The PDK used here is IHP SG13G2 with a modified .lib file: the timing, capacitance and power values were changed, while the .lef, .gds and wire RC files are unchanged. All results below are for the modified .lib, and differ from what the original PDK gives.

### config.mk
export PLATFORM = ihp-sg13g2
export DESIGN_NAME = microseq_control_unit
export DESIGN_NICKNAME = d
export VERILOG_FILES = /design/src/rtl/microseq_control_unit.sv
export SDC_FILE = /design/constraint.sdc
export NUM_CORES = 1
export LEC_CHECK = 0
export ABC_AREA = 1
export BUFFER_PORTS_ARGS = -buffer_cell sg13g2_buf_1
export CORE_UTILIZATION = 25
export CTS_BUF_LIST = sg13g2_buf_8
export CTS_CLUSTER_SIZE = 6
export DETAILED_ROUTE_END_ITERATION = 8
export GPL_ROUTABILITY_DRIVEN = 0
export GPL_TIMING_DRIVEN = 0
export HOLD_SLACK_MARGIN = 0.08
export LIB_FILES = /design/modified/sg13g2_stdcell_typ_1p20V_25C.lib
export SLEW_MARGIN = 20
export SYNTH_ARGS = -nofsm -noshare
export SYNTH_HDL_FRONTEND = slang
export SYNTH_SLANG_ARGS = --single-unit
export TNS_END_PERCENT = 50
### constraint.sdc
create_clock -name clk -period 1.7 [get_ports clk]
set_input_delay 0.085 -clock clk [delete_from_list [all_inputs] [get_ports clk]]
set_output_delay 0.085 -clock clk [all_outputs]
set_load 0.05 [all_outputs]
### src/rtl/microseq_control_unit.sv
`timescale 1ns/1ps
// Microsequenced fetch/decode/execute controller for the shared-bus datapath.
// Optional ALU watchdog: define ALU_TIMEOUT_EN (adds ALU_TIMEOUT, alu_timeout).

module microseq_control_unit #(
  parameter int DATA_W    = 16,
  parameter int ADDR_W    = 10,
  parameter int REG_SEL_W = 3,
  parameter int MEM_WAIT  = 1
`ifdef ALU_TIMEOUT_EN
  ,
  parameter int ALU_TIMEOUT = 64
`endif
) (
  input  logic                 clk,
  input  logic                 rst,
  input  logic [DATA_W-1:0]    instruction,
  input  logic [3:0]           flags,
  input  logic                 alu_done,
  output logic                 pc_inc,
  output logic                 jump_en,
  output logic [DATA_W-1:0]    jump_addr,
  output logic                 flag_write_en,
  output logic [REG_SEL_W-1:0] reg_s_in,
  output logic [REG_SEL_W-1:0] reg_s_out,
  output logic                 reg_write_en,
  output logic                 reg_out_en,
  output logic                 mem_read,
  output logic                 mem_write,
  output logic [1:0]           mem_addr_src,
  output logic [4:0]           alu_op,
  output logic                 start,
  output logic                 alu_src_b_imm,
  output logic                 alu_out_en,
  output logic                 ir_load,
  output logic                 halted,
  output logic                 illegal_op
`ifdef ALU_TIMEOUT_EN
  ,
  output logic                 alu_timeout
`endif
);

  localparam logic [5:0] OP_LOAD  = 6'b000001;
  localparam logic [5:0] OP_STORE = 6'b000010;
  localparam logic [5:0] OP_ADD   = 6'b000011;
  localparam logic [5:0] OP_SUB   = 6'b000100;
  localparam logic [5:0] OP_MUL   = 6'b000101;
  localparam logic [5:0] OP_DIV   = 6'b000110;
  localparam logic [5:0] OP_MOD   = 6'b000111;
  localparam logic [5:0] OP_MOV   = 6'b010000;
  localparam logic [5:0] OP_CMP   = 6'b010001;
  localparam logic [5:0] OP_JMP   = 6'b100000;
  localparam logic [5:0] OP_BRN   = 6'b100001;
  localparam logic [5:0] OP_BRC   = 6'b100010;
  localparam logic [5:0] OP_BRZ   = 6'b100011;
  localparam logic [5:0] OP_BRV   = 6'b100100;
  localparam logic [5:0] OP_BRNZ  = 6'b100101;
  localparam logic [5:0] OP_HLT   = 6'b111111;

  localparam int WC_W = (MEM_WAIT > 1) ? $clog2(MEM_WAIT) : 1;

  typedef enum logic [3:0] {
    S_F_WAIT,
    S_F_LOAD,
    S_DECODE,
    S_O_RD,
    S_O_USE,
    S_STORE,
    S_EXEC,
    S_LAUNCH,
    S_ALU_WAIT,
    S_MOV,
    S_CMP,
    S_BRANCH,
    S_HALT
  } state_t;

  state_t state, state_nxt;

  logic [WC_W-1:0]      wait_cnt, wait_nxt;
  logic                 wait_last;
  logic                 set_illegal;
  logic [5:0]           opcode;
  logic [REG_SEL_W-1:0] target_reg;
  logic [4:0]           mdo_op;
  logic                 br_take;
  logic                 f_z, f_n, f_c, f_v;

  assign opcode     = instruction[DATA_W-1:DATA_W-6];
  assign target_reg = REG_SEL_W'(instruction[DATA_W-7:DATA_W-8])
                    + REG_SEL_W'(1);
  assign wait_last  = (wait_cnt == WC_W'(MEM_WAIT - 1));
  assign {f_z, f_n, f_c, f_v} = flags;

`ifdef ALU_TIMEOUT_EN
  localparam int TC_W = $clog2(ALU_TIMEOUT + 1);

  logic [TC_W-1:0] tmo_cnt;
  logic            tmo_last;
  logic            tmo_set;

  assign tmo_last = (tmo_cnt == TC_W'(ALU_TIMEOUT - 1));

  always_ff @(posedge clk or posedge rst) begin
    if (rst) begin
      tmo_cnt     <= '0;
      alu_timeout <= 1'b0;
    end else begin
      if (state == S_LAUNCH)
        tmo_cnt <= '0;
      else if (state == S_ALU_WAIT)
        tmo_cnt <= tmo_cnt + TC_W'(1);
      if (tmo_set)
        alu_timeout <= 1'b1;
    end
  end
`endif

  always_comb begin
    unique case (opcode)
      OP_MUL:  mdo_op = 5'd7;
      OP_DIV:  mdo_op = 5'd2;
      default: mdo_op = 5'd5;
    endcase
  end

  always_comb begin
    br_take = 1'b0;
    unique case (1'b1)
      (opcode == OP_JMP):  br_take = 1'b1;
      (opcode == OP_BRN):  br_take = f_n;
      (opcode == OP_BRC):  br_take = f_c;
      (opcode == OP_BRZ):  br_take = f_z;
      (opcode == OP_BRV):  br_take = f_v;
      (opcode == OP_BRNZ): br_take = ~f_z;
      default:             br_take = 1'b0;
    endcase
  end

  always_ff @(posedge clk or posedge rst) begin
    if (rst) begin
      state      <= S_F_WAIT;
      wait_cnt   <= '0;
      illegal_op <= 1'b0;
    end else begin
      state    <= state_nxt;
      wait_cnt <= wait_nxt;
      if (set_illegal)
        illegal_op <= 1'b1;
    end
  end

  always_comb begin
    state_nxt     = state;
    wait_nxt      = '0;
    set_illegal   = 1'b0;
    pc_inc        = 1'b0;
    jump_en       = 1'b0;
    jump_addr     = '0;
    flag_write_en = 1'b0;
    reg_s_in      = '0;
    reg_s_out     = '0;
    reg_write_en  = 1'b0;
    reg_out_en    = 1'b0;
    mem_read      = 1'b0;
    mem_write     = 1'b0;
    mem_addr_src  = 2'd0;
    alu_op        = 5'd0;
    start         = 1'b0;
    alu_src_b_imm = 1'b0;
    alu_out_en    = 1'b0;
    ir_load       = 1'b0;
    halted        = 1'b0;
`ifdef ALU_TIMEOUT_EN
    tmo_set       = 1'b0;
`endif
    unique case (state)
      S_F_WAIT: begin
        mem_read = 1'b1;
        if (wait_last) state_nxt = S_F_LOAD;
        else           wait_nxt  = wait_cnt + WC_W'(1);
      end
      S_F_LOAD: begin
        mem_read  = 1'b1;
        ir_load   = 1'b1;
        pc_inc    = 1'b1;
        state_nxt = S_DECODE;
      end
      S_DECODE: begin
        unique case (opcode)
          OP_LOAD, OP_ADD, OP_SUB,
          OP_MUL, OP_DIV, OP_MOD: state_nxt = S_O_RD;
          OP_STORE:               state_nxt = S_STORE;
          OP_MOV:                 state_nxt = S_MOV;
          OP_CMP:                 state_nxt = S_CMP;
          OP_JMP, OP_BRN, OP_BRC,
          OP_BRZ, OP_BRV, OP_BRNZ: state_nxt = S_BRANCH;
          OP_HLT:                 state_nxt = S_HALT;
          default: begin
            set_illegal = 1'b1;
            state_nxt   = S_F_WAIT;
          end
        endcase
      end
      S_O_RD: begin
        mem_read     = 1'b1;
        mem_addr_src = 2'd1;
        if (!wait_last)
          wait_nxt = wait_cnt + WC_W'(1);
        else if (opcode == OP_LOAD)
          state_nxt = S_O_USE;
        else if (opcode == OP_ADD || opcode == OP_SUB)
          state_nxt = S_EXEC;
        else
          state_nxt = S_LAUNCH;
      end
      S_O_USE: begin
        mem_read     = 1'b1;
        mem_addr_src = 2'd1;
        reg_write_en = 1'b1;
        reg_s_in     = target_reg;
        state_nxt    = S_F_WAIT;
      end
      S_STORE: begin
        mem_addr_src = 2'd1;
        reg_s_out    = target_reg;
        reg_out_en   = 1'b1;
        mem_write    = 1'b1;
        state_nxt    = S_F_WAIT;
      end
      S_EXEC: begin
        alu_op        = (opcode == OP_SUB) ? 5'd14 : 5'd10;
        alu_out_en    = 1'b1;
        reg_write_en  = 1'b1;
        reg_s_in      = target_reg;
        flag_write_en = 1'b1;
        state_nxt     = S_F_WAIT;
      end
      S_LAUNCH: begin
        alu_op    = mdo_op;
        start     = 1'b1;
        state_nxt = S_ALU_WAIT;
      end
      S_ALU_WAIT: begin
        alu_op = mdo_op;
        if (alu_done) begin
          alu_out_en    = 1'b1;
          reg_write_en  = 1'b1;
          reg_s_in      = target_reg;
          flag_write_en = 1'b1;
          state_nxt     = S_F_WAIT;
        end
`ifdef ALU_TIMEOUT_EN
        else if (tmo_last) begin
          tmo_set   = 1'b1;
          state_nxt = S_F_WAIT;
        end
`endif
      end
      S_MOV: begin
        alu_src_b_imm = 1'b1;
        alu_op        = 5'd6;
        alu_out_en    = 1'b1;
        reg_write_en  = 1'b1;
        reg_s_in      = target_reg;
        state_nxt     = S_F_WAIT;
      end
      S_CMP: begin
        alu_src_b_imm = 1'b1;
        alu_op        = 5'd17;
        flag_write_en = 1'b1;
        state_nxt     = S_F_WAIT;
      end
      S_BRANCH: begin
        jump_en   = br_take;
        jump_addr = DATA_W'(instruction[ADDR_W-1:0]);
        state_nxt = S_F_WAIT;
      end
      S_HALT: begin
        halted = 1'b1;
      end
      default: state_nxt = S_F_WAIT;
    endcase
  end

endmodule

### ihp-sg13g2_excerpts/config.mk
# Some lines of ihp-sg13g2/config.mk
# A value set with ?= is a default, which the design's own settings replace.
export DONT_USE_CELLS += \
sg13g2_lgcp_1 \
sg13g2_sighold \
sg13g2_slgcp_1 \
sg13g2_dfrbp_2
export IO_PLACER_V ?= Metal2
export IO_PLACER_H ?= Metal3
export MIN_ROUTING_LAYER    ?= Metal2
export MAX_ROUTING_LAYER    ?= Metal5
### ihp-sg13g2_excerpts/tech.lef
# Some lines of ihp-sg13g2/lef/sg13g2_tech.lef
LAYER Metal1
  TYPE ROUTING ;
  DIRECTION HORIZONTAL ;
  PITCH 0.42 ;
  WIDTH 0.16 ;
END Metal1
LAYER Metal2
  TYPE ROUTING ;
  DIRECTION VERTICAL ;
  PITCH 0.48 ;
  WIDTH 0.20 ;
END Metal2
LAYER Metal3
  TYPE ROUTING ;
  DIRECTION HORIZONTAL ;
  PITCH 0.42 ;
  WIDTH 0.20 ;
END Metal3
LAYER Metal4
  TYPE ROUTING ;
  DIRECTION VERTICAL ;
  PITCH 0.48 ;
  WIDTH 0.20 ;
END Metal4
LAYER Metal5
  TYPE ROUTING ;
  DIRECTION HORIZONTAL ;
  PITCH 0.42 ;
  WIDTH 0.20 ;
END Metal5
# Some lines of ihp-sg13g2/lef/sg13g2_stdcell.lef
SITE CoreSite
  CLASS CORE ;
  SIZE 0.48 BY 3.78 ;
END CoreSite
### ihp-sg13g2_excerpts/setRC.tcl
# Some lines of ihp-sg13g2/setRC.tcl
# kohm/um and pF/um, for estimates until the routed wires are extracted.
set_layer_rc -layer Metal2 -resistance 2.53519E-03 -capacitance 1.69121E-04
set_layer_rc -layer Metal3 -resistance 1.54329E-03 -capacitance 1.82832E-04
set_layer_rc -layer Metal4 -resistance 6.31424E-04 -capacitance 1.66454E-04
set_layer_rc -layer Metal5 -resistance 6.84051E-04 -capacitance 8.57431E-05
set_wire_rc -signal -resistance 2.07259E-03 -capacitance 1.73072E-04
set_wire_rc -clock -resistance 2.48603E-03 -capacitance 1.44812E-04
### ihp-sg13g2_excerpts/modified/cells.lib
/* Modified .lib (not the original IHP SG13G2 values) */
/* Excerpt of the modified library that the flow read. It holds, for a selection of cell families,
   the type with the most instances after synthesis of run 1. Some cells of the worst setup path
   after layout of run 1 are included. Some of that path's arcs have their delay table, with only
   the index points near the path's slews and loads. The other tables are samples, cut to their
   first index points. Everything else is left out. */
/* /design/modified/sg13g2_stdcell_typ_1p20V_25C.lib (modified) */
library (sg13g2_stdcell_typ_1p20V_25C) {
  delay_model : table_lookup;
  capacitive_load_unit (1,pf);
  leakage_power_unit : "1pW";
  time_unit : "1ns";
  voltage_unit : "1V";
  nom_voltage : 1.2;
  power_lut_template (POWER_7x7ds1) {
    variable_1 : input_transition_time;
    variable_2 : total_output_net_capacitance;
  }
  lu_table_template (TIMING_DELAY_7x7ds1) {
    variable_1 : input_net_transition;
    variable_2 : total_output_net_capacitance;
  }
  power_lut_template (passive_POWER_7x1ds1) {
    variable_1 : input_transition_time;
  }
  cell (sg13g2_a21oi_1) {
    area : 9.072;
    cell_leakage_power : 40.0669;
    pin (Y) {
      direction : "output";
      function : "!((A1*A2)+B1)";
      max_capacitance : 0.3;
      timing () {
        related_pin : "A1";
        timing_sense : negative_unate;
        timing_type : combinational;
        cell_rise (TIMING_DELAY_7x7ds1) {
          index_1 ("0.0186, 0.0966");
          index_2 ("0.001, 0.0234");
          values ( \
            "0.0741181, 0.282351", \
            "0.114784, 0.333636" \
          );
        }
      }
    }
    pin (A1) {
      direction : "input";
      capacitance : 0.00322489;
    }
    pin (A2) {
      direction : "input";
      capacitance : 0.00326295;
    }
    pin (B1) {
      direction : "input";
      capacitance : 0.00307977;
    }
  }
  cell (sg13g2_and3_1) {
    area : 12.7008;
    cell_leakage_power : 60.1314;
    pin (X) {
      direction : "output";
      function : "(A*B*C)";
      max_capacitance : 0.3;
      timing () {
        related_pin : "A";
        timing_sense : positive_unate;
        timing_type : combinational;
        cell_rise (TIMING_DELAY_7x7ds1) {
          index_1 ("0.0186, 0.0966");
          index_2 ("0.001, 0.0234");
          values ( \
            "0.165417, 0.304535", \
            "0.223928, 0.363985" \
          );
        }
      }
    }
    pin (A) {
      direction : "input";
      capacitance : 0.00273858;
    }
    pin (B) {
      direction : "input";
      capacitance : 0.00271556;
    }
    pin (C) {
      direction : "input";
      capacitance : 0.00272428;
    }
  }
  cell (sg13g2_buf_1) {
    area : 7.2576;
    cell_leakage_power : 58.468;
    pin (X) {
      direction : "output";
      function : "A";
      max_capacitance : 0.3;
    }
    pin (A) {
      direction : "input";
      capacitance : 0.00199178;
    }
  }
  cell (sg13g2_buf_8) {
    area : 23.5872;
    pin (X) {
      direction : "output";
      function : "A";
      max_capacitance : 2.4;
      timing () {
        related_pin : "A";
        timing_sense : positive_unate;
        timing_type : combinational;
        cell_fall (TIMING_DELAY_7x7ds1) {
          index_1 ("0.0966, 0.174");
          index_2 ("0.001, 0.1872, 0.312");
          values ( \
            "0.153303, 0.255435, 0.310175", \
            "0.191154, 0.296597, 0.35136" \
          );
        }
      }
    }
    pin (A) {
      direction : "input";
      capacitance : 0.00753789;
    }
  }
  cell (sg13g2_dfrbpq_1) {
    area : 48.9888;
    cell_leakage_power : 352.256;
    pin (Q) {
      direction : "output";
      function : "IQ";
      max_capacitance : 0.3;
    }
    pin (CLK) {
      direction : "input";
      capacitance : 0.0026312;
      internal_power () {
        rise_power (passive_POWER_7x1ds1) {
          index_1 ("0.0186, 0.0966");
          values ( \
            "0.0141399, 0.0136454" \
          );
        }
      }
    }
    pin (D) {
      direction : "input";
      capacitance : 0.00134864;
    }
    pin (RESET_B) {
      direction : "input";
      capacitance : 0.00483233;
    }
    ff (IQ,IQN) {
      clear : "RESET_B'";
      clocked_on : "CLK";
      next_state : "D";
    }
  }
  cell (sg13g2_dfrbpq_2) {
    area : 50.8032;
    pin (Q) {
      direction : "output";
      function : "IQ";
      max_capacitance : 0.6;
      timing () {
        related_pin : "CLK";
        timing_sense : non_unate;
        timing_type : rising_edge;
        cell_rise (TIMING_DELAY_7x7ds1) {
          index_1 ("0.0186, 0.0966");
          index_2 ("0.001, 0.0468, 0.078");
          values ( \
            "0.227771, 0.325373, 0.384613", \
            "0.278838, 0.376428, 0.435623" \
          );
        }
      }
    }
    pin (CLK) {
      direction : "input";
      capacitance : 0.00264011;
    }
    pin (D) {
      direction : "input";
      capacitance : 0.00135212;
    }
    pin (RESET_B) {
      direction : "input";
      capacitance : 0.00487418;
    }
    ff (IQ,IQN) {
      clear : "RESET_B'";
      clocked_on : "CLK";
      next_state : "D";
    }
  }
  cell (sg13g2_inv_1) {
    area : 5.4432;
    cell_leakage_power : 32.1316;
    pin (Y) {
      direction : "output";
      function : "!(A)";
      max_capacitance : 0.3;
      internal_power () {
        related_pin : "A";
        rise_power (POWER_7x7ds1) {
          index_1 ("0.0186, 0.0966");
          index_2 ("0.001, 0.0234");
          values ( \
            "0.00249013, 0.00320215", \
            "0.00248939, 0.00280579" \
          );
        }
      }
    }
    pin (A) {
      direction : "input";
      capacitance : 0.00226529;
    }
  }
  cell (sg13g2_inv_4) {
    area : 10.8864;
    pin (Y) {
      direction : "output";
      function : "!(A)";
      max_capacitance : 1.2;
      timing () {
        related_pin : "A";
        timing_sense : negative_unate;
        timing_type : combinational;
        cell_fall (TIMING_DELAY_7x7ds1) {
          index_1 ("0.0966, 0.174, 0.3294");
          index_2 ("0.001, 0.0936, 0.156");
          values ( \
            "0.0486101, 0.178869, 0.23646", \
            "0.0606995, 0.230473, 0.298478", \
            "0.0757793, 0.307732, 0.395316" \
          );
        }
      }
    }
    pin (A) {
      direction : "input";
      capacitance : 0.00886467;
    }
  }
  cell (sg13g2_nand2_1) {
    area : 7.2576;
    cell_leakage_power : 38.1854;
    pin (Y) {
      direction : "output";
      function : "!(A*B)";
      max_capacitance : 0.3;
    }
    pin (A) {
      direction : "input";
      capacitance : 0.0026262;
    }
    pin (B) {
      direction : "input";
      capacitance : 0.00271009;
    }
  }
  cell (sg13g2_nand2_2) {
    area : 10.8864;
    pin (Y) {
      direction : "output";
      function : "!(A*B)";
      max_capacitance : 0.6;
      timing () {
        related_pin : "A";
        timing_sense : negative_unate;
        timing_type : combinational;
        cell_fall (TIMING_DELAY_7x7ds1) {
          index_1 ("0.0186, 0.0966, 0.174");
          index_2 ("0.001, 0.0468, 0.078");
          values ( \
            "0.0516317, 0.238986, 0.362672", \
            "0.0905154, 0.315986, 0.441175", \
            "0.112454, 0.382868, 0.515737" \
          );
        }
      }
      timing () {
        related_pin : "B";
        timing_sense : negative_unate;
        timing_type : combinational;
        cell_rise (TIMING_DELAY_7x7ds1) {
          index_1 ("0.0186, 0.0966, 0.174");
          index_2 ("0.001, 0.0468");
          values ( \
            "0.0457796, 0.168004", \
            "0.0907172, 0.248317", \
            "0.113831, 0.312566" \
          );
        }
      }
    }
    pin (A) {
      direction : "input";
      capacitance : 0.00508837;
    }
    pin (B) {
      direction : "input";
      capacitance : 0.00519895;
    }
  }
  cell (sg13g2_nor2_1) {
    area : 7.2576;
    cell_leakage_power : 53.9003;
    pin (Y) {
      direction : "output";
      function : "!(A+B)";
      max_capacitance : 0.3;
      internal_power () {
        related_pin : "B";
        rise_power (POWER_7x7ds1) {
          index_1 ("0.0186, 0.0966");
          index_2 ("0.001, 0.0234, 0.039");
          values ( \
            "0.00242614, 0.00287993, 0.00288265", \
            "0.00233554, 0.00260482, 0.0026434" \
          );
        }
      }
    }
    pin (A) {
      direction : "input";
      capacitance : 0.00276702;
    }
    pin (B) {
      direction : "input";
      capacitance : 0.00265634;
    }
  }
  cell (sg13g2_nor3_2) {
    area : 16.3296;
    pin (Y) {
      direction : "output";
      function : "!(A+B+C)";
      max_capacitance : 0.6;
      timing () {
        related_pin : "B";
        timing_sense : negative_unate;
        timing_type : combinational;
        cell_rise (TIMING_DELAY_7x7ds1) {
          index_1 ("0.0186, 0.0966, 0.174");
          index_2 ("0.001, 0.0468, 0.078");
          values ( \
            "0.0970463, 0.404092, 0.609967", \
            "0.133865, 0.447732, 0.65442", \
            "0.155707, 0.487012, 0.694095" \
          );
        }
      }
    }
    pin (A) {
      direction : "input";
      capacitance : 0.00524132;
    }
    pin (B) {
      direction : "input";
      capacitance : 0.00523414;
    }
    pin (C) {
      direction : "input";
      capacitance : 0.00507038;
    }
  }
  cell (sg13g2_o21ai_1) {
    area : 9.072;
    cell_leakage_power : 48.1232;
    pin (Y) {
      direction : "output";
      function : "!((A1+A2)*B1)";
      max_capacitance : 0.3;
      timing () {
        related_pin : "A1";
        timing_sense : negative_unate;
        timing_type : combinational;
        cell_rise (TIMING_DELAY_7x7ds1) {
          index_1 ("0.0186, 0.0966");
          index_2 ("0.001, 0.0234");
          values ( \
            "0.134351, 0.44949", \
            "0.19165, 0.514624" \
          );
        }
      }
    }
    pin (A1) {
      direction : "input";
      capacitance : 0.003911;
    }
    pin (A2) {
      direction : "input";
      capacitance : 0.0038751;
    }
    pin (B1) {
      direction : "input";
      capacitance : 0.00372317;
    }
  }
  cell (sg13g2_tielo) {
    area : 7.2576;
    cell_leakage_power : 32.9734;
    pin (L_LO) {
      direction : "output";
      function : "0";
    }
  }
  cell (sg13g2_xnor2_1) {
    area : 14.5152;
    cell_leakage_power : 97.3835;
    pin (Y) {
      direction : "output";
      function : "!(A^B)";
      max_capacitance : 0.3;
      timing () {
        related_pin : "A";
        timing_sense : non_unate;
        timing_type : combinational;
        cell_rise (TIMING_DELAY_7x7ds1) {
          index_1 ("0.0186, 0.0966");
          index_2 ("0.001, 0.0234, 0.039");
          values ( \
            "0.0815942, 0.279622, 0.414521", \
            "0.122907, 0.327875, 0.463319" \
          );
        }
      }
    }
    pin (A) {
      direction : "input";
      capacitance : 0.00624019;
    }
    pin (B) {
      direction : "input";
      capacitance : 0.00564802;
    }
  }
}
Results with the modified .lib:
==> Yosys cells after proc, flatten, opt, wreduce, memory -nomap -nowiden <==
Index checks and enable logic that the tools add are counted.
{ "word_totals": {"output_inout_bits": 42, "input_bits": 23, "elab_cells": 83, "regBits": 6} }
{ "op_classes": {"mux": 31, "n_bitwise": 2, "n_eq_ne": 31, "addsub": 2, "n_reduce_logical": 14} }
{ "op_table": {"columns": ["cell", "count"], "rows": [
  ["6-bit == test (second input constant)", 7],
  ["4-bit one-hot mux with 7 select lines", 1],
  ["6-bit by 3-bit == test with 1-bit output (second input constant)", 4],
  ["4-bit one-hot mux with 6 select lines", 1],
  ["4-bit == test (second input constant)", 5],
  ["5-bit one-hot mux with 4 select lines", 1],
  ["4-bit by 3-bit == test with 1-bit output (second input constant)", 4],
  ["16-bit OR reduction", 1],
  ["1-bit two-way mux", 14],
  ["6-bit by 2-bit == test with 1-bit output (second input constant)", 2],
  ["6-bit by 5-bit == test with 1-bit output (second input constant)", 2],
  ["4-bit two-way mux", 3],
  ["3-bit one-hot mux with 2 select lines", 2],
  ["6-bit OR reduction", 2],
  ["10-bit two-way mux", 1],
  ["2-bit OR reduction", 5],
  ["3-bit two-way mux", 3],
  ["4-bit by 2-bit == test with 1-bit output (second input constant)", 2],
  ["6-bit by 1-bit == test with 1-bit output (second input constant)", 1],
  ["2-bit inequality test (second input constant)", 3],
  ["1-bit one-hot mux with 2 select lines", 3],
  ["1-bit one-hot mux with 6 select lines", 1],
  ["3-bit OR reduction", 2],
  ["4-bit by 1-bit == test with 1-bit output (second input constant)", 1],
  ["other kinds (8)", 9]
]} }

==> Depth between registers and ports, before layout <==
Gate-level depths: netlist of run 1.
{ "depth": {"ltp_word": 6, "mapped_depth": 9} }

==> Worst setup path after synthesis of run 1 <==
No wires, ideal clock.
{ "synth_timing": {"kind": "register -> output", "startpoint": "reg state[2]", "endpoint": "out reg_s_out[2]", "arrival_time_ns": 2.129, "slack_ns": -0.514, "t_required_ns": 1.615, "path_buffers": 0, "path_stages_with_launch": 7, "path_cell_list": "dfrbpq_1 inv_2 nor2_1 inv_2 nor2_1 inv_1 nor3_1"} }
{ "synth_via": {"elab_chain_cells": 2} }
{ "synth_lines": {"columns": ["item", "line", "rtl"], "rows": [
  ["from (decl)", "79", "state_t state, state_nxt;"],
  ["from (signal assigned)", "147", "state <= state_nxt;"],
  ["4-bit by 3-bit == test with 1-bit output", "178", "unique case (state)"],
  ["3-bit two-way mux", "178", null],
  ["to (decl)", "25", "output logic [REG_SEL_W-1:0] reg_s_out,"]
]} }
Every way passes these cells.

==> Worst setup path in the final report of run 1 <==
{ "layout_timing": {"startpoint": "reg state[1]", "endpoint": "out reg_s_in[2]"} }
{ "layout_via": {"elab_chain_cells": 3, "word_cells_on_any_way": 6, "classes_between": "eq/ne (4); mux (1); reduce/logical (1)"} }
{ "layout_lines": {"columns": ["item", "line", "rtl"], "rows": [
  ["4-bit == test / 4-bit by 3-bit == test with 1-bit output (equally long branches)", "178", null],
  ["3-bit OR reduction (no line)", null, null],
  ["3-bit one-hot mux with 2 select lines *", "178", null],
  ["to (decl)", "24", "output logic [REG_SEL_W-1:0] reg_s_in,"]
]} }
Mark *: on every way between the ends. The rest lies on a longest branch, timed or not.

==> Cells and area after synthesis of run 1, for the excerpt's cell types <==
{ "synth_cell_usage": {"columns": ["lib_cell", "count", "total_area_um2"], "rows": [
  ["nor2_1", 36, 261.3],
  ["inv_1", 31, 168.7],
  ["nand2_1", 23, 166.9],
  ["a21oi_1", 9, 81.6],
  ["buf_1", 9, 65.3],
  ["dfrbpq_1", 5, 244.9],
  ["nor3_2", 2, 32.7],
  ["nand2_2", 2, 21.8],
  ["o21ai_1", 2, 18.1],
  ["xnor2_1", 1, 14.5],
  ["and3_1", 1, 12.7],
  ["inv_4", 1, 10.9],
  ["tielo", 1, 7.3],
  ["other types (9)", 43, 401.0],
  ["all cells", 166, 1507.8]
]} }

==> Worst setup path after layout of run 1, arc by arc <==
With extracted wires. A load is pins plus wire; the timer also models wire resistance, so a delay can differ from the table's value at that load.
{ "layout_launch": {"kind": "register -> output", "launch_clock_arrival_ns": 0.1854} }
{ "layout_path_arcs": {"columns": ["lib_cell", "arc", "edges", "wire_delay_in_ns", "input_slew_ns", "load_cap_pF", "arc_delay_ns", "out_arrival_ns"], "rows": [
  ["dfrbpq_2", "CLK to Q", "rise to rise", 0.0000, 0.0309, 0.0296, 0.2966, 0.4820],
  ["inv_4", "A to Y", "rise to fall", 0.0006, 0.0968, 0.0118, 0.0638, 0.5464],
  ["nand2_2", "B to Y", "fall to rise", 0.0001, 0.0419, 0.0120, 0.0910, 0.6376],
  ["nand2b_2", "A_N to Y", "rise to rise", 0.0001, 0.0782, 0.0111, 0.2105, 0.8483],
  ["nand2_2", "A to Y", "rise to fall", 0.0002, 0.0763, 0.0128, 0.1361, 0.9846],
  ["nor3_2", "B to Y", "fall to rise", 0.0001, 0.1064, 0.0216, 0.2786, 1.2632],
  ["nor3_2", "B to Y", "rise to fall", 0.0002, 0.2527, 0.0083, 0.1438, 1.4072],
  ["buf_8", "A to X", "fall to fall", 0.0001, 0.0966, 0.0550, 0.1824, 1.5898]
]} }
{ "layout_capture": {"arrival_time_ns": 1.5907, "t_required_ns": 1.6150, "slack_ns": 0.0243} }

Results with the modified .lib:
==> run_results.csv, run 1 <==
group,metric,value,unit
setup_path,rr_endpoint,"illegal_op",
setup_path,critPathMaxFanout,5,
detailed_routing,ant_nets,0,
placement,dpl.hpwl,3810,µm
global_routing,antenna_found_initial,0,
timing,setup_viol_count_final,0,
timing,drv_fanout,0,
floorplanning,num_io_pins,65,
synth,synthMuxAreaShare,0,%
timing,rsz0062_at_grt,"true",
timing,slew_headroom,85.7,%
global_routing,grt_max_degree,9,
setup_path,critPathSlowestCell,"dfrbpq_2",
final_layout,num_antenna_cells,0,
clock_network,path_clk_slew,0.03,ns
detailed_routing,dr_total_vias,1133,
status,status,"completed",
synth,yosysUniqueCellTypes,22,
power,power,1.53,mW
timing,layout_min_cycle_time,1.68,ns
detailed_routing,drt-metal2-wl,2550,µm
setup_path,critPathRequiredTime,1.62,ns
synth,synth_area_leader_cell,"nor2_1",
detailed_routing,vias_per_cell,4.70,
synth,synth_area_leaders,"nor2_1, dfrbpq_1, inv_1",
floorplanning,initial_core_util,25.8,%
worst_hold_path,worst_hold_path_type,"in -> async",
final_layout,n_fill_cell,412,
synth,synth_most_common_cell,"nor2_1",
synth,synth_area,1510,µm²
setup_path,crit_end,"reg_s_in[2]",
global_routing,grt_pass1_wl,6850,µm
timing,timing.fmax,597,MHz
setup_path,r2r-start,"state[1]",
setup_path,cp-end-kind,"output pin",
clock_network,ctsHoldBuffers,0,
clock_network,cts_sinks,5,
setup_path,r2r_cells,8,
final_layout,area_growth_syn_to_layout,62.0,%
synth,yosys_register_bits,5,
timing,fin_setup_tns,0,ns
synth,yosysWarnings,1,
detailed_routing,drt-total-wl,4650,µm
synth,synth_seq_area_share,16.2,%
global_routing,grt_usage,4.69,%
floorplanning,die_area,12700,µm²
synth,ys_top_cells_by_count,"nor2_1, inv_1, nand2_1",
clock_network,cts_root_buffer,"buf_8",
timing,hold_viol,0,
setup_path,arrival,1.59,ns
floorplanning,fp.dieH,113,µm
synth,synth_top_area_share,17.3,%
floorplanning,taps,0,
power,power.leakage,126,nW
clock_network,cts.path.max_buffers,2,
final_layout,multi_input_area,1080,µm²
synth,synth_xor_area_share,0.963,%
power,power_density,625,nW/µm²
setup_path,crit_path_cell_trace,"inv_4, nand2_2, nand2b_2, nand2_2, nor3_2, nor3_2, buf_8",
detailed_routing,dr_wl_metal3,2050,µm
floorplanning,rows,20,
setup_path,r2r_slack,0.14,ns
placement,port_buffers,57,
floorplanning,die_x,113,µm
synth,yosys_most_used_dff,"dfrbpq_1",
setup_path,crit_path_start,"state[1]",
clock_network,cts_max_level,1,
setup_path,critPathLaunchType,"flop",
timing,worstMarginPinSlew,0.358,ns
detailed_routing,wl_metal4,42,µm
clock_network,tritoncts,"built",
detailed_routing,dr.pass1.iters,4,
detailed_routing,drc_errors,0,
final_layout,finalNetCount,265,
synth,avgSynthCellArea,9.08,µm²
power,max-vdd-ir-drop,6.82,mV
run,drv_cap,0,
synth,postSynthCellCount,166,
clock_network,cts-buffers-inserted,3,
detailed_routing,drt_iter0_drc,79,
final_layout,seq_area,252,µm²
synth,synth_compound_area_share,7.46,%
timing,fin_crit_sh,98.6,%
clock_network,clk_latency,0.19,ns
global_routing,grt_pass1_vias,1138,
timing,fin_worst_skew,0.00122,ns
setup_path,cpPeakStageDelay,0.30,ns
floorplanning,coreArea,5840,µm²
synth,synth_comb_area_leader,"simple AND/OR/NAND/NOR gates",
synth,yosys.area_share.simple,56.7,%
setup_path,path_class,"reg -> out",
global_routing,overflow,0,
detailed_routing,wl_per_cell,19.3,µm
final_layout,drive_gt1_share,30.3,%
timing,slew_violations,0,
-- critical path, delay by kind of cell, from the launching register on --
family	cells	cell delay, ns
buffers and inverters	2	0.24
and+or+nand+nor	5	0.86
DFF	1	0.30
-- worst min-delay path by stage --
stage	start	endpoint	slack, ns	depth (start not counted)
floorplan	instruction[8]	reg_s_out[0]	0.27	1
global placement	illegal_op	illegal_op	0.42	2
detailed placement	illegal_op	illegal_op	0.42	2
CTS	rst	illegal_op	0.35	2
global route	rst	illegal_op	0.39	2
finish	rst	state[2]	0.34	2
-- power by group --
group / total [mW] / switching (mW) / internal, mW
sequential: 0.312 / 0.0313 / 0.281
combinational: 0.946 / 0.537 / 0.409
clock: 0.269 / 0.0376 / 0.231
-- final cells by class --
type                            instances  area share (%)
Buffer                                  9            2.67
Clock buffer                            3            2.90
Clock inverter                          1           0.223
Inverter                               36            9.58
Multi-Input combinational cell        115            44.2
Sequential cell                         5            10.3
Tie cell                                7            2.08
Timing Repair Buffer                   65            28.0
-- sequential cells by signal, summed over array words and instances, names as in the netlist --
| register | cells |
|---|---|
| state | 4 |
| illegal_op | 1 |
-- placed cells by master, fill, tap and decap left out --
cell and count:
nand2b_2 1, inv_1 26, nor2_2 14, o21ai_1 2
nor3_1 9, nor2_1 25, a21o_1 1, xnor2_1 1
dfrbpq_2 4, nand2_1 17, nor2b_2 4, nand2_2 8
nand3_1 8, buf_1 52, buf_4 5, nand2b_1 1
buf_8 13, inv_4 5, a21oi_2 2, dfrbpq_1 1
tielo 7, buf_2 7, a21oi_1 7, nor3_2 4
nor2b_1 10, inv_2 6, and3_1 1
-- stage by stage --
step / std cells / worst slack [ns] / util [%] / hold WS [ns] / cell area (µm²)
floorplan: 172 / -0.267 / - / 0.274 / 1580
global placement: 229 / -0.0494 / 34.1 / 0.418 / 1990
detailed placement: 230 / -0.0637 / 34.2 / 0.416 / 2000
CTS: 237 / -0.0272 / 38.0 / 0.346 / 2220
global route: 241 / -0.0976 / 41.8 / 0.386 / 2440
finish: 241 / 0.0243 / 41.8 / 0.337 / 2440
-- timing repair --
action,CTS,global route
endpoints found under the hold margin,0,0
endpoints found under the setup margin,18,29
resized for setup,37,42
pin swaps,1,7
gates cloned,0,0
setup buffers,3,4
-- routing by layer --
layer	up-vias	track usage (%)	part of all wire, %
Metal1	639	-	-
Metal2	482	12.3	55
Metal3	12	7.08	44
Metal4	0	0	0.90
Metal5	-	0	0
-- kinds of logic (layout without fill, tap and decap cells) --
kind of cell,after synthesis,after routing
AND/OR/NAND/NOR,102,102
XOR/XNOR,1,1
flip-flops,5,5
AO/OA/AOI/OAI,12,12
buffers and inverters,45,114
other,1,7
(Power assumes the default switching activity.)
==> run 2, diff against run 1 <==
--- a/config.mk
+++ b/config.mk
@@ -7,8 +7,8 @@
 export LEC_CHECK = 0
 export ABC_AREA = 1
 export BUFFER_PORTS_ARGS = -buffer_cell sg13g2_buf_1
-export CORE_UTILIZATION = 25
-export CTS_BUF_LIST = sg13g2_buf_8
+export CORE_UTILIZATION = 30
+export CTS_BUF_LIST = sg13g2_buf_16
 export CTS_CLUSTER_SIZE = 6
 export DETAILED_ROUTE_END_ITERATION = 8
 export GPL_ROUTABILITY_DRIVEN = 0
Results with the modified .lib:
==> run_results.csv, run 2 (synthesis gave the netlist of run 1 again) <==
group,metric,value,unit
timing,fin_worst_skew,0.000532,ns
worst_hold_path,worst_hold_path_type,"in -> async",
timing,drv_fanout,0,
detailed_routing,drt_iter0_drc,44,
timing,setup_viol_count_final,0,
detailed_routing,wl_metal4,10,µm
timing,slew_headroom,85.4,%
setup_path,r2r-start,"state[1]",
final_layout,reg.largest.list,"state (4), illegal_op (1)",
clock_network,cts.path.max_buffers,2,
final_layout,area_growth_syn_to_layout,59.9,%
floorplanning,rows,18,
power,seqPwrFrac,18.3,%
power,sw_frac_of_total,34.9,%
setup_path,crit_path_cell_trace,"inv_4, nand2_2, nand2b_2, nand2_2, nor3_2, nor2_1, buf_8",
timing,fin_setup_tns,0,ns
global_routing,grt_usage,5.34,%
floorplanning,fp.dieH,106,µm
run,drv_cap,0,
clock_network,cts_root_buffer,"buf_16",
detailed_routing,dr_wl_metal3,2240,µm
timing,layout_min_cycle_time,1.67,ns
floorplanning,die_x,106,µm
final_layout,design_area,2410,µm²
clock_network,cts_sinks,5,
global_routing,grt_pass1_wl,6780,µm
detailed_routing,drt-metal2-wl,2290,µm
clock_network,cts-buffers-inserted,3,
timing,rsz0062_at_grt,"true",
setup_path,critPathMaxFanout,5,
power,power_frac_clock,29.4,%
placement,dp.cells,230,
final_layout,regMostFlops,"state",
clock_network,tritoncts,"built",
floorplanning,coreArea,4800,µm²
status,status,"completed",
setup_path,critPathRequiredTime,1.62,ns
final_layout,fin_cells,238,
detailed_routing,drc_errors,0,
placement,dpl.hpwl,3720,µm
timing,slew_violations,0,
floorplanning,taps,0,
floorplanning,initial_core_util,31.4,%
power,max-vdd-ir-drop,6.05,mV
clock_network,ctsHoldBuffers,0,
timing,timing.fmax,600,MHz
setup_path,critPathSlowestCell,"dfrbpq_2",
timing,worstMarginPinSlew,0.366,ns
timing,setup_slack,0.0333,ns
placement,placed_area,2000,µm²
power,power_density,711,nW/µm²
placement,port_buffers,57,
setup_path,cp_common_cell,"nand2_2",
detailed_routing,drt-total-wl,4540,µm
power,power.leakage,93.6,nW
setup_path,path_class,"reg -> out",
power,power,1.71,mW
setup_path,crit_path_start,"state[1]",
placement,pre_cts_ws,-0.0246,ns
power,combPwrFrac,52.3,%
power,internal_power,1.12,mW
timing,fin_crit_sh,98.0,%
setup_path,arrival,1.58,ns
final_layout,finish.utilization,50.2,%
setup_path,cpPeakStageDelay,0.30,ns
final_layout,largest_register_ffs,4,
timing,whs,0.351,ns
clock_network,cts_max_level,1,
global_routing,antenna_found_initial,0,
timing,hold_viol,0,
floorplanning,num_io_pins,65,
setup_path,cp-end-kind,"output pin",
final_layout,final_common_cell,"buf_1",
detailed_routing,ant_nets,0,
final_layout,finalNetCount,262,
final_layout,final_cell_mix,"buf_1, inv_1, nor2_1",
global_routing,grt_pass1_vias,1152,
clock_network,path_clk_slew,0.03,ns
global_routing,overflow,0,
global_routing,grt_max_degree,9,
final_layout,num_antenna_cells,0,
clock_network,clk_latency,0.18,ns
detailed_routing,dr.pass1.iters,4,
floorplanning,die_area,11200,µm²
setup_path,critPathLaunchType,"flop",
detailed_routing,dr_total_vias,1099,
power,switchingPower,598,µW
detailed_routing,wl_per_cell,19.1,µm
detailed_routing,vias_per_cell,4.62,
final_layout,drive_gt1_share,26.1,%
run 2: changes by cell type in the layout (fill, tap and decap cells not counted), sizes merged:
cell and change:
buf -3
run 2: final timing paths:
| kind | end | slack, ns | cells past startpoint |
|---|---|---|---|
| worst max-delay path | reg_s_in[1] | 0.03 | 7 |
| worst min-delay path | state[3] | 0.35 | 2 |
| worst max register to register | illegal_op | 0.23 | 8 |
| worst min register to register | illegal_op | 0.42 | 2 |
| max in group asynchronous | state[1] | 1.32 | 2 |
| min in group clk | state[3] | 0.36 | 4 |
run 2: layer usage:
metal | share of wire, % | vias up | track usage, %
Metal1 | - | 634 | -
Metal5 | 0 | - | 0
Metal4 | 0.22 | 0 | 0
Metal3 | 49 | 6 | 9.11
Metal2 | 50 | 459 | 12.6
run 2: what timing repair did:
action | 4_1_cts | 5_1_grt
gates resized for setup | 35 | 28
endpoints found under the setup margin | 18 | 27
setup buffers | 1 | 3
endpoints found under the hold margin | 0 | 0
pin swaps | 0 | 6
run 2: power by group through the flow:
stage,clock (mW),combinational (mW),sequential (mW)
2_1_floorplan,0,0.561,0.292
3_3_place_gp,0,0.743,0.295
3_5_place_dp,0,0.747,0.296
4_1_cts,0.506,0.823,0.298
5_1_grt,0.514,0.966,0.318
6_report,0.504,0.898,0.313
run 2: critical path: cells and delay by family, from the launching register on:
kind,cells,cell delay [ns]
buffers and inverters,2,0.25
flip-flops,1,0.30
AND/OR/NAND/NOR,5,0.86
run 2: cell type report:
type | instances | area, µm²
buffer | 9 | 65.3
fill | 303 | 2390
inverter | 36 | 225
clock inverter | 1 | 5.44
sequential | 5 | 252
timing repair buffer | 62 | 619
tie | 7 | 50.8
multi-input combinational | 115 | 1060
clock buffer | 3 | 136
==> run 3, diff against run 2 <==
--- a/config.mk
+++ b/config.mk
@@ -12,7 +12,7 @@
 export CTS_CLUSTER_SIZE = 6
 export DETAILED_ROUTE_END_ITERATION = 8
 export GPL_ROUTABILITY_DRIVEN = 0
-export GPL_TIMING_DRIVEN = 0
+export GPL_TIMING_DRIVEN = 1
 export HOLD_SLACK_MARGIN = 0.08
 export LIB_FILES = /design/modified/sg13g2_stdcell_typ_1p20V_25C.lib
 export SLEW_MARGIN = 20
Results with the modified .lib:
==> run_results.csv, run 3 (synthesis gave the netlist of run 1 again) <==
group,metric,value,unit
status,status,"completed",
timing,layout_min_cycle_time,1.65,ns
setup_path,cpPeakStageDelay,0.30,ns
detailed_routing,dr.pass1.iters,4,
final_layout,final_common_cell,"buf_1",
setup_path,cp-end-kind,"output pin",
detailed_routing,drt-metal2-wl,2070,µm
power,switchingPower,601,µW
setup_path,cp_top_family,"simple AND/OR/NAND/NOR gates",
setup_path,rr_endpoint,"illegal_op",
floorplanning,coreArea,4800,µm²
clock_network,cts_max_level,1,
final_layout,final_cell_mix,"buf_1, inv_1, nor2_1",
setup_path,crit_path_cell_trace,"inv_4, nand2_2, nand2b_2, nand2_2, nor3_2, nor2_2, buf_8",
power,combPwrFrac,53.8,%
detailed_routing,wl_metal4,45,µm
setup_path,r2r-start,"state[1]",
placement,port_buffers,57,
power,seqPwrFrac,17.8,%
global_routing,grt_max_degree,9,
run,drv_cap,0,
floorplanning,initial_core_util,31.4,%
global_routing,overflow,0,
power,internal_power,1.17,mW
final_layout,regMostFlops,"state",
final_layout,reg.largest.list,"state (4), illegal_op (1)",
timing,setup_viol_count_final,0,
detailed_routing,ant_nets,0,
floorplanning,die_area,11200,µm²
setup_path,r2r_cells,8,
detailed_routing,drt_iter0_drc,40,
power,power_frac_clock,28.3,%
final_layout,num_antenna_cells,0,
detailed_routing,dr_wl_metal3,2230,µm
detailed_routing,dr_total_vias,1131,
clock_network,cts_root_buffer,"buf_16",
timing,drv_fanout,0,
worst_hold_path,worst_hold_path_type,"in -> async",
power,sw_frac_of_total,33.9,%
power,max-vdd-ir-drop,8.51,mV
setup_path,cp_common_cell,"nand2_2",
timing,slew_violations,0,
setup_path,r2r_slack,0.19,ns
floorplanning,die_x,106,µm
global_routing,antenna_found_initial,0,
clock_network,cts-buffers-inserted,3,
floorplanning,fp.dieH,106,µm
timing,timing.fmax,605,MHz
power,power.leakage,90.6,nW
setup_path,path_class,"reg -> out",
timing,fin_worst_skew,0.000325,ns
global_routing,grt_usage,5.11,%
detailed_routing,vias_per_cell,4.81,
timing,setup_slack,0.0475,ns
clock_network,tritoncts,"built",
power,power,1.77,mW
clock_network,path_clk_slew,0.03,ns
clock_network,cts_sinks,5,
timing,hold_viol,0,
setup_path,critPathMaxFanout,5,
placement,dpl.hpwl,3710,µm
floorplanning,rows,18,
floorplanning,taps,0,
setup_path,cp_num_buf_inv,2,
final_layout,design_area,2410,µm²
detailed_routing,drc_errors,0,
power,power_density,735,nW/µm²
setup_path,critPathSlowestCell,"dfrbpq_2",
clock_network,clk_latency,0.18,ns
final_layout,drive_gt1_share,27.7,%
timing,slew_headroom,85.5,%
final_layout,area_growth_syn_to_layout,59.8,%
placement,pre_cts_ws,0.0716,ns
global_routing,grt_pass1_wl,6620,µm
floorplanning,num_io_pins,65,
clock_network,cts.path.max_buffers,2,
setup_path,arrival,1.57,ns
final_layout,finalNetCount,259,
timing,fin_crit_sh,97.2,%
detailed_routing,drt-total-wl,4360,µm
detailed_routing,wl_per_cell,18.5,µm
final_layout,finish.utilization,50.2,%
timing,rsz0062_at_grt,"true",
setup_path,crit_path_start,"state[1]",
final_layout,largest_register_ffs,4,
global_routing,grt_pass1_vias,1155,
setup_path,critPathLaunchType,"flop",
setup_path,critPathRequiredTime,1.62,ns
placement,placed_area,2050,µm²
timing,worstMarginPinSlew,0.363,ns
[run 3: changes by cell type in the layout (fill, tap and decap cells not counted), sizes merged]
cell  change
buf       -3
[run 3: worst max path at each step]
stage,endpoint,slack (ns),cells past startpoint
final,reg_s_in[1],0.05,7
after global routing,reg_s_in[1],-0.08,7
after CTS,reg_s_out[2],0.003,7
after detailed placement,alu_op[2],0.07,8
after global placement,alu_op[2],0.11,8
after floorplan,alu_op[1],-0.27,6
[run 3: through the flow]
step,instances,setup TNS [ns],hold WS (ns)
after global placement,226,0,0.418
after detailed placement,226,0,0.421
after floorplan,172,-0.610,0.274
after global routing,235,-0.266,0.370
after CTS,230,0,0.356
final,235,0,0.339
[run 3: power groups by stage]
stage / clock, mW / sequential (mW) / combinational (mW)
after global placement: 0 / 0.295 / 0.814
after detailed placement: 0 / 0.296 / 0.816
final: 0.502 / 0.316 / 0.954
after global routing: 0.518 / 0.322 / 1.03
after CTS: 0.506 / 0.295 / 0.871
after floorplan: 0 / 0.292 / 0.561
[run 3: area by class of cell]
class	count	area, µm²
Clock buffer	3	136
Sequential cell	5	252
Clock inverter	1	5.44
Inverter	36	225
Fill cell	325	2390
Timing Repair Buffer	68	680
Multi-Input combinational cell	115	1060
Tie cell	7	50.8
[run 3: what timing repair did]
action,CTS,global route
setup buffers,0,5
endpoints found under the setup margin,19,26
hold buffers,0,0
pin swaps,1,3
resized for setup,15,35
[run 3: routing by layer]
| layer | part of all wire, % | GRT usage, % |
|---|---|---|
| Metal2 | 48 | 11.4 |
| Metal3 | 51 | 9.21 |
| Metal4 | 1.0 | 0 |
| Metal5 | 0.16 | 0 |
